==> src/rtl/load_store_unit.sv <==
// rtl/load_store_unit.sv - memory-stage load/store unit with byte-lane steering
//
// Accepts one load or store per handshake and computes the effective
// address. It issues a single request to a variable-latency data memory,
// then returns the sign- or zero-extended load result. Every output is a
// register.
//
// Optional feature macro: LSU_MISALIGN_TRAP_EN
//   defined   : a misaligned access issues no memory request and completes
//               with out_fault=1
//   undefined : the lane offset is rounded down to the access size and
//               out_fault stays 0
//
// Ports:
//   clk, rst                 clock, synchronous active-high reset
//   in_valid/in_ready        operation handshake from execute
//   in_is_store, in_funct3   operation kind and RISC-V width/sign field
//   in_base, in_offset       rs1 value and signed 12-bit immediate
//   in_store_data, in_tag    rs2 value (LSB-aligned) and opaque sideband
//   mem_req_valid/ready      memory request handshake
//   mem_we, mem_addr         write flag, word-aligned byte address
//   mem_wdata, mem_byte_enable  lane-shifted write data and lane enables
//   mem_rsp_valid, mem_rdata read response (loads only)
//   out_valid/out_ready      result handshake to writeback
//   out_load_data, out_tag   extended load data (0 for stores), captured tag
//   out_fault                misaligned-access fault
module load_store_unit #(
    parameter int DATA_WIDTH = 32,
    parameter int ADDR_WIDTH = 32,
    parameter int TAG_WIDTH  = 8
) (
    input  logic                      clk,
    input  logic                      rst,
    input  logic                      in_valid,
    output logic                      in_ready,
    input  logic                      in_is_store,
    input  logic [2:0]                in_funct3,
    input  logic [DATA_WIDTH-1:0]     in_base,
    input  logic [11:0]               in_offset,
    input  logic [DATA_WIDTH-1:0]     in_store_data,
    input  logic [TAG_WIDTH-1:0]      in_tag,
    output logic                      mem_req_valid,
    input  logic                      mem_req_ready,
    output logic                      mem_we,
    output logic [ADDR_WIDTH-1:0]     mem_addr,
    output logic [DATA_WIDTH-1:0]     mem_wdata,
    output logic [DATA_WIDTH/8-1:0]   mem_byte_enable,
    input  logic                      mem_rsp_valid,
    input  logic [DATA_WIDTH-1:0]     mem_rdata,
    output logic                      out_valid,
    input  logic                      out_ready,
    output logic [DATA_WIDTH-1:0]     out_load_data,
    output logic [TAG_WIDTH-1:0]      out_tag,
    output logic                      out_fault
);
    localparam int BYTES = DATA_WIDTH / 8;
    localparam int OFS   = $clog2(BYTES);
    localparam logic [1:0] MAX_LOG = 2'(OFS);

    typedef enum logic [1:0] {IDLE, REQ, WAIT_RSP, DONE} state_t;
    state_t state;

    // Access attributes kept for the response path
    logic [OFS-1:0] ofs_q;
    logic [1:0]     size_q;
    logic           uns_q;

    // Request-side decode of the incoming operation
    logic [DATA_WIDTH-1:0] ea_full;
    logic [ADDR_WIDTH-1:0] ea;
    logic [OFS-1:0]        raw_ofs;
    logic [OFS-1:0]        size_mask;
    logic [OFS-1:0]        ofs;
    logic [1:0]            size_log;
    logic                  is_unsigned;
    logic [3:0]            size_bytes;
    logic [BYTES-1:0]      be_base;
    logic [BYTES-1:0]      be;
`ifdef LSU_MISALIGN_TRAP_EN
    logic                  misaligned;
`endif

    always_comb begin
        ea_full = in_base + {{(DATA_WIDTH-12){in_offset[11]}}, in_offset};
        ea      = ADDR_WIDTH'(ea_full);
        raw_ofs = ea[OFS-1:0];
        // Widths wider than the word, and the reserved encoding, fall back
        // to a full-word unsigned access.
        if (in_funct3 == 3'b111 || in_funct3[1:0] > MAX_LOG) begin
            size_log    = MAX_LOG;
            is_unsigned = 1'b1;
        end else begin
            size_log    = in_funct3[1:0];
            is_unsigned = in_funct3[2];
        end
        size_bytes = 4'd1 << size_log;
        size_mask  = OFS'(size_bytes - 4'd1);
`ifdef LSU_MISALIGN_TRAP_EN
        misaligned = |(raw_ofs & size_mask);
        ofs        = raw_ofs;
`else
        ofs        = raw_ofs & ~size_mask;
`endif
        be_base = BYTES'((16'd1 << size_bytes) - 16'd1);
        be      = be_base << ofs;
    end

    // Response-side lane extraction and extension
    logic [DATA_WIDTH-1:0] shifted;
    logic [DATA_WIDTH-1:0] lmask;
    logic                  sgn;
    logic [DATA_WIDTH-1:0] ext;

    always_comb begin
        shifted = mem_rdata >> {ofs_q, 3'b000};
        case (size_q)
            2'd0:    begin lmask = DATA_WIDTH'(8'hFF);         sgn = shifted[7];  end
            2'd1:    begin lmask = DATA_WIDTH'(16'hFFFF);      sgn = shifted[15]; end
            2'd2:    begin lmask = DATA_WIDTH'(32'hFFFF_FFFF); sgn = shifted[31]; end
            default: begin lmask = '1;                         sgn = shifted[DATA_WIDTH-1]; end
        endcase
        ext = (shifted & lmask) | ((sgn && !uns_q) ? ~lmask : '0);
    end

    always_ff @(posedge clk) begin
        if (rst) begin
            state           <= IDLE;
            in_ready        <= 1'b1;
            mem_req_valid   <= 1'b0;
            mem_we          <= 1'b0;
            mem_addr        <= '0;
            mem_wdata       <= '0;
            mem_byte_enable <= '0;
            out_valid       <= 1'b0;
            out_load_data   <= '0;
            out_tag         <= '0;
            out_fault       <= 1'b0;
            ofs_q           <= '0;
            size_q          <= '0;
            uns_q           <= 1'b0;
        end else begin
            case (state)
                IDLE: begin
                    if (in_valid) begin
                        in_ready        <= 1'b0;
                        ofs_q           <= ofs;
                        size_q          <= size_log;
                        uns_q           <= is_unsigned;
                        out_tag         <= in_tag;
                        out_load_data   <= '0;
                        out_fault       <= 1'b0;
                        mem_we          <= in_is_store;
                        mem_addr        <= {ea[ADDR_WIDTH-1:OFS], {OFS{1'b0}}};
                        mem_wdata       <= in_store_data << {ofs, 3'b000};
                        mem_byte_enable <= be;
`ifdef LSU_MISALIGN_TRAP_EN
                        if (misaligned) begin
                            state     <= DONE;
                            out_valid <= 1'b1;
                            out_fault <= 1'b1;
                        end else begin
                            state         <= REQ;
                            mem_req_valid <= 1'b1;
                        end
`else
                        state         <= REQ;
                        mem_req_valid <= 1'b1;
`endif
                    end
                end
                REQ: begin
                    if (mem_req_ready) begin
                        mem_req_valid <= 1'b0;
                        if (mem_we) begin
                            state     <= DONE;
                            out_valid <= 1'b1;
                        end else begin
                            state <= WAIT_RSP;
                        end
                    end
                end
                WAIT_RSP: begin
                    if (mem_rsp_valid) begin
                        out_load_data <= ext;
                        out_valid     <= 1'b1;
                        state         <= DONE;
                    end
                end
                DONE: begin
                    if (out_ready) begin
                        out_valid <= 1'b0;
                        in_ready  <= 1'b1;
                        state     <= IDLE;
                    end
                end
                default: state <= IDLE;
            endcase
        end
    end
endmodule
==> config.mk <==
export PLATFORM = ihp-sg13g2
export DESIGN_NAME = load_store_unit
export DESIGN_NICKNAME = d
export VERILOG_FILES = /design/src/rtl/load_store_unit.sv
export SDC_FILE = /design/constraint.sdc
export NUM_CORES = 1
export LEC_CHECK = 0
export BUFFER_PORTS_ARGS = -buffer_cell sg13g2_buf_2
export CORE_ASPECT_RATIO = 1.4
export CORE_MARGIN = 30
export CORE_UTILIZATION = 54
export DETAILED_ROUTE_END_ITERATION = 8
export GPL_ROUTABILITY_DRIVEN = 0
export GPL_TIMING_DRIVEN = 0
export PLACE_DENSITY = 0.82
export SYNTH_ARGS = -nofsm -noshare
export SYNTH_HDL_FRONTEND = slang
export SYNTH_SLANG_ARGS = --single-unit
==> constraint.sdc <==
create_clock -name clk -period 1.7 [get_ports clk]
set_input_delay 0.085 -clock clk [delete_from_list [all_inputs] [get_ports clk]]
set_output_delay 0.085 -clock clk [all_outputs]
set_load 0.01 [all_outputs]
==> flow_summary.json, run 1 <==
{
  "numCtsBuffers": 49,
  "switching_share": 0.2114,
  "p_leak_nw": 497.7,
  "path_clk_slew_ns": 0.03,
  "status": "finished, violations left",
  "ys_ff_latch": 117,
  "n_antenna_cell": 0,
  "synth_area_um2": 13790,
  "p_clk_frac": 0.424,
  "multi_input_area_um2": 7087,
  "die_h_um": 249.1,
  "crit_required_ns": 1.94,
  "drv_fanout": 1,
  "drt_pre_antenna_iters": 5,
  "std_cell_rows": 49,
  "layout_worst_path_cycle_share": 0.9624,
  "p_sw_mw": 1.963,
  "cts.path.max_buffers": 3,
  "synth_top_area_share": 0.4156,
  "nets": 1537,
  "placed_area_um2": 16970,
  "synth_top_area_cell": "dfrbpq_1",
  "finalSetupViolCount": 0,
  "drive_above_1_share": 0.2261,
  "cp-end-kind": "flop",
  "grt_first_pass_wirelength_um": 62160,
  "nWellTaps": 0,
  "netlist_instances": 937,
  "p_seq_frac": 0.432,
  "max_slew_margin": 0.8278,
  "fin_util": 0.7703,
  "slew_violations": 0,
  "finClkSkew_ns": 0.006921,
  "final.min_clock_period_ns": 1.636,
  "ant_nets": 0,
  "clk-insertion-delay-late_ns": 0.37,
  "synth_area_leaders": "dfrbpq_1 (42%), a21oi_1 (7.0%), nand2_1 (6.1%)",
  "cp.arrival_ns": 1.88,
  "path_max_fanout": 8,
  "fmax_mhz": 611.2,
  "worst_pin_slew_ns": 0.4318,
  "drt-total-wl_um": 43510,
  "dp_hpwl_um": 34140,
  "root_buffer": "buf_8",
  "hold_viol": 0,
  "vias_per_cell": 6.110,
  "start_util": 0.5541,
  "grt_pass1_vias": 8219,
  "core_um2": 24890,
  "die_width_um": 195.1,
  "drt-initial-drc-count": 768,
  "synth.avg_cell_area_um2": 14.72,
  "grt_use_total": 0.1155,
  "layout_commonest_cell": "buf_2",
  "antenna_found_initial": 0,
  "cts.sinks": 117,
  "port_buffers": 212,
  "fill_cells": 1112,
  "final_cell_mix": "buf_2 (235), buf_1 (117), dfrbpq_1 (117), tiehi (117), nand2_1 (114)",
  "yosys_warnings": 1,
  "critPathLaunchType": "input pin",
  "htreeDepth": 5,
  "holdCritPathClass": "input pin to flop",
  "io_pins": 239,
  "failed_checks": "max-fanout violations",
  "p_comb_frac": 0.143,
  "regArea_um2": 5732,
  "internal_power_mw": 7.319,
  "vias": 8676,
  "drc": 0,
  "die_area_um2": 48590,
  "worstSetupPathType": "input pin to flop",
  "stdcell_area_um2": 19180,
  "p_per_area_nw_per_um2": 484.1,
  "area_delta_synth_final_pct": 39.03,
  "synth_cell_types": 36,
  "seq_area_frac_synth": 0.4156,
  "cts_tree": "done",
  "cap_violations": 0,
  "grt_max_degree": 17,
  "wl_per_cell_um": 30.64,
  "max-vdd-ir-drop_mv": 11.64,
  "grt-ovfl-total": 0
}
-- per-layer routing --
| layer | vias up | wire [um] | GRT usage |
|---|---|---|---|
| Metal1 | 4206 | - | - |
| Metal5 | - | 19 | 0 |
| Metal3 | 494 | 16950 | 0.1577 |
| Metal2 | 3968 | 22190 | 0.3077 |
| Metal4 | 8 | 4352 | 0.01648 |
-- sequential cells by signal, summed over array words and instances (netlist names) --
signal,flops
in_ready,1
mem_addr,30
mem_byte_enable,4
mem_req_valid,1
mem_wdata,32
mem_we,1
ofs_q,2
out_load_data,32
out_tag,8
out_valid,1
size_q,2
state,2
uns_q,1
-- synthesized netlist by cell type, drive strengths merged --
cell    count
a21o       20
a21oi     108
a221oi     13
a22oi      66
and2       19
and3        5
and4        1
buf        97
dfrbpq    117
inv        16
mux2       40
nand2     115
nand2b      9
nand3      35
nand3b      4
nand4       6
nor2       93
nor2b      21
nor3       18
nor4       13
o21ai      51
or2        15
or3        10
or4         4
tiehi       1
tielo       1
xnor2      27
xor2       12
-- layout make-up --
class / count / area share
multi-input cells: 705 / 0.3696
flip-flops and latches: 117 / 0.2989
repair buffers: 306 / 0.1538
clock buffers: 49 / 0.07844
plain buffers: 96 / 0.04598
tie cells: 120 / 0.04542
inverters: 16 / 0.004731
clock inverters: 11 / 0.003122
-- power groups by stage --
stage | logic, mW | registers, mW | clock network, mW
after floorplan | 0.664 | 4.06 | 0
after global placement | 1.14 | 4.03 | 0
after detailed placement | 1.21 | 4.04 | 0
after CTS | 1.27 | 4.01 | 3.94
after global routing | 1.45 | 4.02 | 4.11
final | 1.33 | 4.01 | 3.94
-- worst max-delay path: stages --
cell and delay, ns:
dlygate4sd3_1 0.37, buf_2 0.10, nor2_1 0.06, nand2b_1 0.04
buf_1 0.18, buf_1 0.15, buf_2 0.16, buf_1 0.12
buf_2 0.16, mux2_1 0.19, a22oi_1 0.14, a21oi_1 0.11
-- cell families (layout without fill, tap and decap cells) --
logic type                after synthesis  count (layout)  share of synthesized area
AOI/OAI and AO/OA                     258             258                     0.1894
xor gates and xnor gates               39              39                    0.04105
buffers and inverters                 113             478                    0.07052
DFF                                   117             117                     0.4156
muxes                                  40              40                    0.05263
other                                   2             120                   0.001053
and+or+nand+nor                       368             368                     0.2297
-- final timing paths --
| kind | from | to | slack, ns | depth (start not counted) |
|---|---|---|---|---|
| min | in_base[24] | mem_addr[24] | 0.02 | 4 |
| min reg2reg | mem_addr[12] | mem_addr[12] | 0.29 | 2 |
| max | in_funct3[0] | mem_wdata[18] | 0.06 | 12 |
| max reg2reg | ofs_q[0] | out_load_data[17] | 0.12 | 11 |
-- repair_timing --
action,4_1_cts,5_1_grt
resized for setup,11,17
pin swaps,1,3
setup endpoints to repair,67,73
hold buffers,28,1
hold endpoints to repair,35,1
setup buffers,1,9
-- through the flow --
step | total power [mW] | worst slack, ns | hold WS [ns] | TNS [ns] | cells
global route | 9.582 | -0.0003537 | 0.009561 | -0.0003537 | 1420
detailed placement | 5.252 | -0.2285 | 0.2605 | -7.935 | 1322
global placement | 5.174 | -0.1205 | 0.2564 | -0.3687 | 1267
CTS | 9.227 | 0.002961 | 0.004574 | 0 | 1410
floorplan | 4.729 | 0.1937 | 0.1908 | 0 | 1055
finish | 9.282 | 0.06386 | 0.01706 | 0 | 1420
Power figures use the tool's default switching activity.
==> run 2: changes to the inputs <==
CORE_UTILIZATION = 55   (was 54)
CTS_BUF_LIST = sg13g2_buf_4 sg13g2_buf_8   (was not set)
PLACE_DENSITY = 0.84   (was 0.82)
==> flow_summary.json, run 2 (same netlist as run 1, synthesis figures left out) <==
{
  "status": "finished, violations left",
  "failed_checks": "max-fanout violations",
  "layout_commonest_cell": "buf_2",
  "area_delta_synth_final_pct": 34.83,
  "grt-ovfl-total": 0,
  "clk-insertion-delay-late_ns": 0.29,
  "drt_pre_antenna_iters": 5,
  "std_cell_rows": 49,
  "drt-initial-drc-count": 683,
  "drive_above_1_share": 0.2263,
  "path_clk_slew_ns": 0.02,
  "max-vdd-ir-drop_mv": 25.72,
  "cp-startpoint": "in_base[0]",
  "fmax_mhz": 613.0,
  "finalSetupViolCount": 0,
  "worstSetupPathType": "input pin to flop",
  "max_slew_margin": 0.8396,
  "ant_nets": 0,
  "die_area_um2": 47950,
  "core_um2": 24720,
  "grt_use_total": 0.1164,
  "start_util": 0.5581,
  "io_pins": 239,
  "power_mw": 8.422,
  "nets": 1522,
  "cts_tree": "done",
  "cap_violations": 0,
  "whs_ns": 0.01756,
  "wl_per_cell_um": 30.15,
  "grt_first_pass_wirelength_um": 61410,
  "grt_max_degree": 17,
  "hold_start": "in_base[29]",
  "drv_fanout": 1,
  "layout_worst_path_cycle_share": 0.9596,
  "hold_viol": 0,
  "path_max_fanout": 8,
  "drc": 0,
  "cts.path.max_buffers": 3,
  "antenna_found_initial": 0,
  "die_width_um": 193.8,
  "htreeDepth": 5,
  "vias": 8614,
  "crit_required_ns": 1.87,
  "drt-total-wl_um": 42360,
  "worst_path_most_repeated_cell": "buf_1",
  "p_leak_nw": 502.5,
  "dp_hpwl_um": 34390,
  "holdCritPathClass": "input pin to flop",
  "root_buffer": "buf_8",
  "cp.arrival_ns": 1.80,
  "layout.cells.non_filler": 1405,
  "place_inst": 1322,
  "numCtsBuffers": 49,
  "cp-end-kind": "flop",
  "reg_top3": "mem_wdata: 32 flops, out_load_data: 32 flops, mem_addr: 30 flops",
  "fin_util": 0.7525,
  "finClkSkew_ns": 0.005299,
  "grt_pass1_vias": 8262,
  "critPathLaunchType": "input pin",
  "final_cell_mix": "buf_2 (235), dfrbpq_1 (117), tiehi (117)",
  "slowest_stage": "buf_1",
  "n_antenna_cell": 0,
  "cts.sinks": 117,
  "slew_violations": 0,
  "p_per_area_nw_per_um2": 452.9,
  "r2r_start": "ofs_q[1]",
  "vias_per_cell": 6.131,
  "port_buffers": 212,
  "worst_pin_slew_ns": 0.4021,
  "nWellTaps": 0,
  "final.min_clock_period_ns": 1.631,
  "slowest_delay_ns": 0.23,
  "die_h_um": 247.4,
  "cp_cell_sequence": "buf_2 > xnor2_1 > nand2b_1 > buf_1 > buf_1 > buf_1 > buf_1 > buf_1 > mux2_1 > a22oi_1 > a21oi_1"
}
[run 2: changes by cell type in the layout (fill, tap and decap cells not counted), sizes merged]
cell	delta
dlygate4sd3	-11
buf	-4
[run 2: final timing paths]
kind | to | slack [ns] | cells after the start
setup / recovery | mem_wdata[18] | 0.07 | 11
hold / removal | mem_addr[29] | 0.02 | 3
setup reg to reg | out_load_data[15] | 0.09 | 12
hold reg to reg | mem_addr[16] | 0.29 | 2
[run 2: what timing repair did]
item / 4_1_cts / 5_1_grt
setup buffers: 3 / 4
gates resized for setup: 12 / 13
endpoints found under the setup margin: 68 / 71
hold buffers: 18 / 0
pin swaps: 2 / 2
endpoints found under the hold margin: 18 / 0
[run 2: cell type report]
class                           count  area (um^2)
Timing Repair Buffer              292         2729
Inverter                           16        90.72
Multi-Input combinational cell    705         7087
Sequential cell                   117         5732
Fill cell                        1171         6118
Tie cell                          120        870.9
Buffer                             95        872.7
Clock buffer                       49         1156
Clock inverter                     11        59.88
[run 2: routing by layer]
metal	routed length [um]	share of wire	global-route usage	vias to the layer above
Metal5	93	0.0022	0	-
Metal4	3569	0.084	0.007351	11
Metal3	16710	0.39	0.1592	465
Metal2	21980	0.52	0.3153	3964
Metal1	-	-	-	4174
[run 2: metrics by stage]
step | setup slack (ns) | cell area (um^2) | TNS [ns]
3_5_place_dp | -0.2623 | 16970 | -7.943
4_1_cts | 0.01456 | 18520 | 0
3_3_place_gp | -0.1011 | 16570 | -0.3764
5_1_grt | -0.005328 | 18600 | -0.005328
2_1_floorplan | 0.1937 | 14650 | 0
6_report | 0.06860 | 18600 | 0
[run 2: power breakdown]
group          internal, mW  switching (mW)
sequential             3.96          0.0565
combinational         0.534           0.760
clock                  2.12           0.991
total                  6.61            1.81
[run 2: worst max-delay path: cells and delay by family]
kind	cells	cell delay [ns]
buffers and inverters	6	0.99
multiplexers	1	0.22
AO/OA/AOI/OAI	2	0.22
XOR/XNOR	1	0.17
AND/OR/NAND/NOR	1	0.11
==> run 3: changes to the inputs <==
CAP_MARGIN = 20   (was not set)
PLACE_DENSITY = 0.91   (was 0.84)
==> flow_summary.json, run 3 (same netlist as run 1, synthesis figures left out) <==
{
  "power_mw": 8.485,
  "wl_per_cell_um": 31.29,
  "critPathLaunchType": "input pin",
  "cp-startpoint": "in_base[0]",
  "vias": 8900,
  "min_path_cells": 3,
  "drc": 0,
  "slew_violations": 0,
  "drv_fanout": 1,
  "worstSetupPathType": "input pin to flop",
  "drt-total-wl_um": 44030,
  "reg_top3": "mem_wdata: 32 flops, out_load_data: 32 flops, mem_addr: 30 flops",
  "dp_hpwl_um": 34370,
  "die_h_um": 247.4,
  "cp-end-kind": "flop",
  "drive_above_1_share": 0.2281,
  "critPathTopFamily": "buffers and inverters",
  "cp_cell_sequence": "buf_2 > xnor2_1 > nand2b_1 > buf_1 > buf_1 > buf_1 > buf_1 > buf_2 > mux2_1 > a22oi_1 > a21oi_1",
  "max_slew_margin": 0.8622,
  "r2r_start": "ofs_q[1]",
  "cap_violations": 0,
  "drt-initial-drc-count": 762,
  "worst_pin_slew_ns": 0.3455,
  "io_pins": 239,
  "die_area_um2": 47950,
  "grt_use_total": 0.1198,
  "critPathBufInv": 6,
  "root_buffer": "buf_8",
  "core_um2": 24720,
  "p_leak_nw": 516.8,
  "whs_endpoint": "mem_addr[15]",
  "worst_path_most_repeated_cell": "buf_1",
  "layout_worst_path_cycle_share": 0.9623,
  "port_buffers": 212,
  "std_cell_rows": 49,
  "nWellTaps": 0,
  "r2r_cells": 12,
  "placed_area_um2": 16970,
  "clk-insertion-delay-late_ns": 0.30,
  "grt_pass1_vias": 8329,
  "p_per_area_nw_per_um2": 455.8,
  "fmax_mhz": 611.3,
  "area_delta_synth_final_pct": 34.98,
  "antenna_found_initial": 0,
  "cts.path.max_buffers": 3,
  "stdcell_area_um2": 18620,
  "path_max_fanout": 8,
  "grt_first_pass_wirelength_um": 62930,
  "crit_required_ns": 1.87,
  "metal3_length_um": 17000,
  "r2r-end": "out_load_data[15]",
  "nets": 1524,
  "start_util": 0.5581,
  "layout_commonest_cell": "buf_2",
  "cts.sinks": 117,
  "grt-ovfl-total": 0,
  "drt-metal2-wl_um": 22060,
  "htreeDepth": 5,
  "cts_tree": "done",
  "grt_max_degree": 17,
  "ant_nets": 0,
  "fill_cells": 1075,
  "fin_util": 0.7533,
  "holdCritPathClass": "input pin to flop",
  "final.min_clock_period_ns": 1.636,
  "path_clk_slew_ns": 0.03,
  "finClkSkew_ns": 0.007903,
  "vias_per_cell": 6.326,
  "final_cell_mix": "buf_2 (237), dfrbpq_1 (117), tiehi (117)",
  "status": "finished, violations left",
  "slowest_delay_ns": 0.21,
  "hold_start": "in_base[15]",
  "n_antenna_cell": 0,
  "slowest_stage": "buf_1",
  "drt_pre_antenna_iters": 5,
  "preCtsSetupSlack_ns": -0.1668,
  "max-vdd-ir-drop_mv": 14.04,
  "die_width_um": 193.8,
  "final.setup.worst_slack_ns": 0.06417,
  "reg2reg_slack_ns": 0.09,
  "failed_checks": "max-fanout violations",
  "wl_metal4_um": 4876,
  "numCtsBuffers": 49,
  "hold_viol": 0,
  "cp.arrival_ns": 1.80,
  "finalSetupViolCount": 0
}
[run 3: changes by cell type in the layout (fill, tap and decap cells not counted)]
cell / change
and2_2: +1
buf_2: +2
and2_1: -1
[run 3: stage by stage]
step / hold slack (ns) / TNS, ns / cells
final: 0.02282 / 0 / 1407
after global routing: 0.009783 / -0.001711 / 1407
after CTS: 0.01293 / 0 / 1399
after detailed placement: 0.2608 / -7.294 / 1322
after global placement: 0.2565 / -0.2468 / 1267
after floorplan: 0.1908 / 0 / 1055
[run 3: final cells by class]
| type | instances | area [um^2] | share of cell area |
|---|---|---|---|
| Tie cell | 120 | 870.9 | 0.04678 |
| Inverter | 16 | 90.72 | 0.004873 |
| Clock inverter | 11 | 59.88 | 0.003216 |
| Clock buffer | 49 | 1156 | 0.06208 |
| Buffer | 95 | 876.4 | 0.04707 |
| Sequential cell | 117 | 5732 | 0.3079 |
| Multi-Input combinational cell | 705 | 7089 | 0.3808 |
| Timing Repair Buffer | 294 | 2743 | 0.1474 |
[run 3: metal layers]
| layer | share of wire | vias to the layer above | track usage |
|---|---|---|---|
| Metal3 | 0.39 | 575 | 0.1592 |
| Metal1 | - | 4169 | - |
| Metal2 | 0.50 | 4142 | 0.3177 |
| Metal5 | 0.0023 | - | 0 |
| Metal4 | 0.11 | 14 | 0.02040 |
[run 3: worst max-delay path by stage]
stage	end	cells past startpoint	slack (ns)
2_1_floorplan	mem_addr[31]	12	0.19
6_report	mem_wdata[18]	11	0.06
3_5_place_dp	out_load_data[15]	12	-0.17
5_1_grt	out_load_data[15]	12	-0.002
4_1_cts	mem_addr[24]	10	0.002
3_3_place_gp	mem_addr[31]	12	-0.08
[run 3: tightest hold or removal path, stage by stage]
cell and delay, ns:
buf_8 0.05, xnor2_1 0.10, o21ai_1 0.05
[run 3: where the power goes]
group | switching [mW] | internal, mW
combinational | 0.777 | 0.537
clock | 1.03 | 2.12
sequential | 0.0605 | 3.96
total | 1.87 | 6.62
[run 3: what timing repair did]
action,CTS,global route
endpoints found under the setup margin,59,70
pin swaps,1,2
endpoints found under the hold margin,17,1
setup buffers,1,8
resized for setup,12,16
hold buffers,17,1
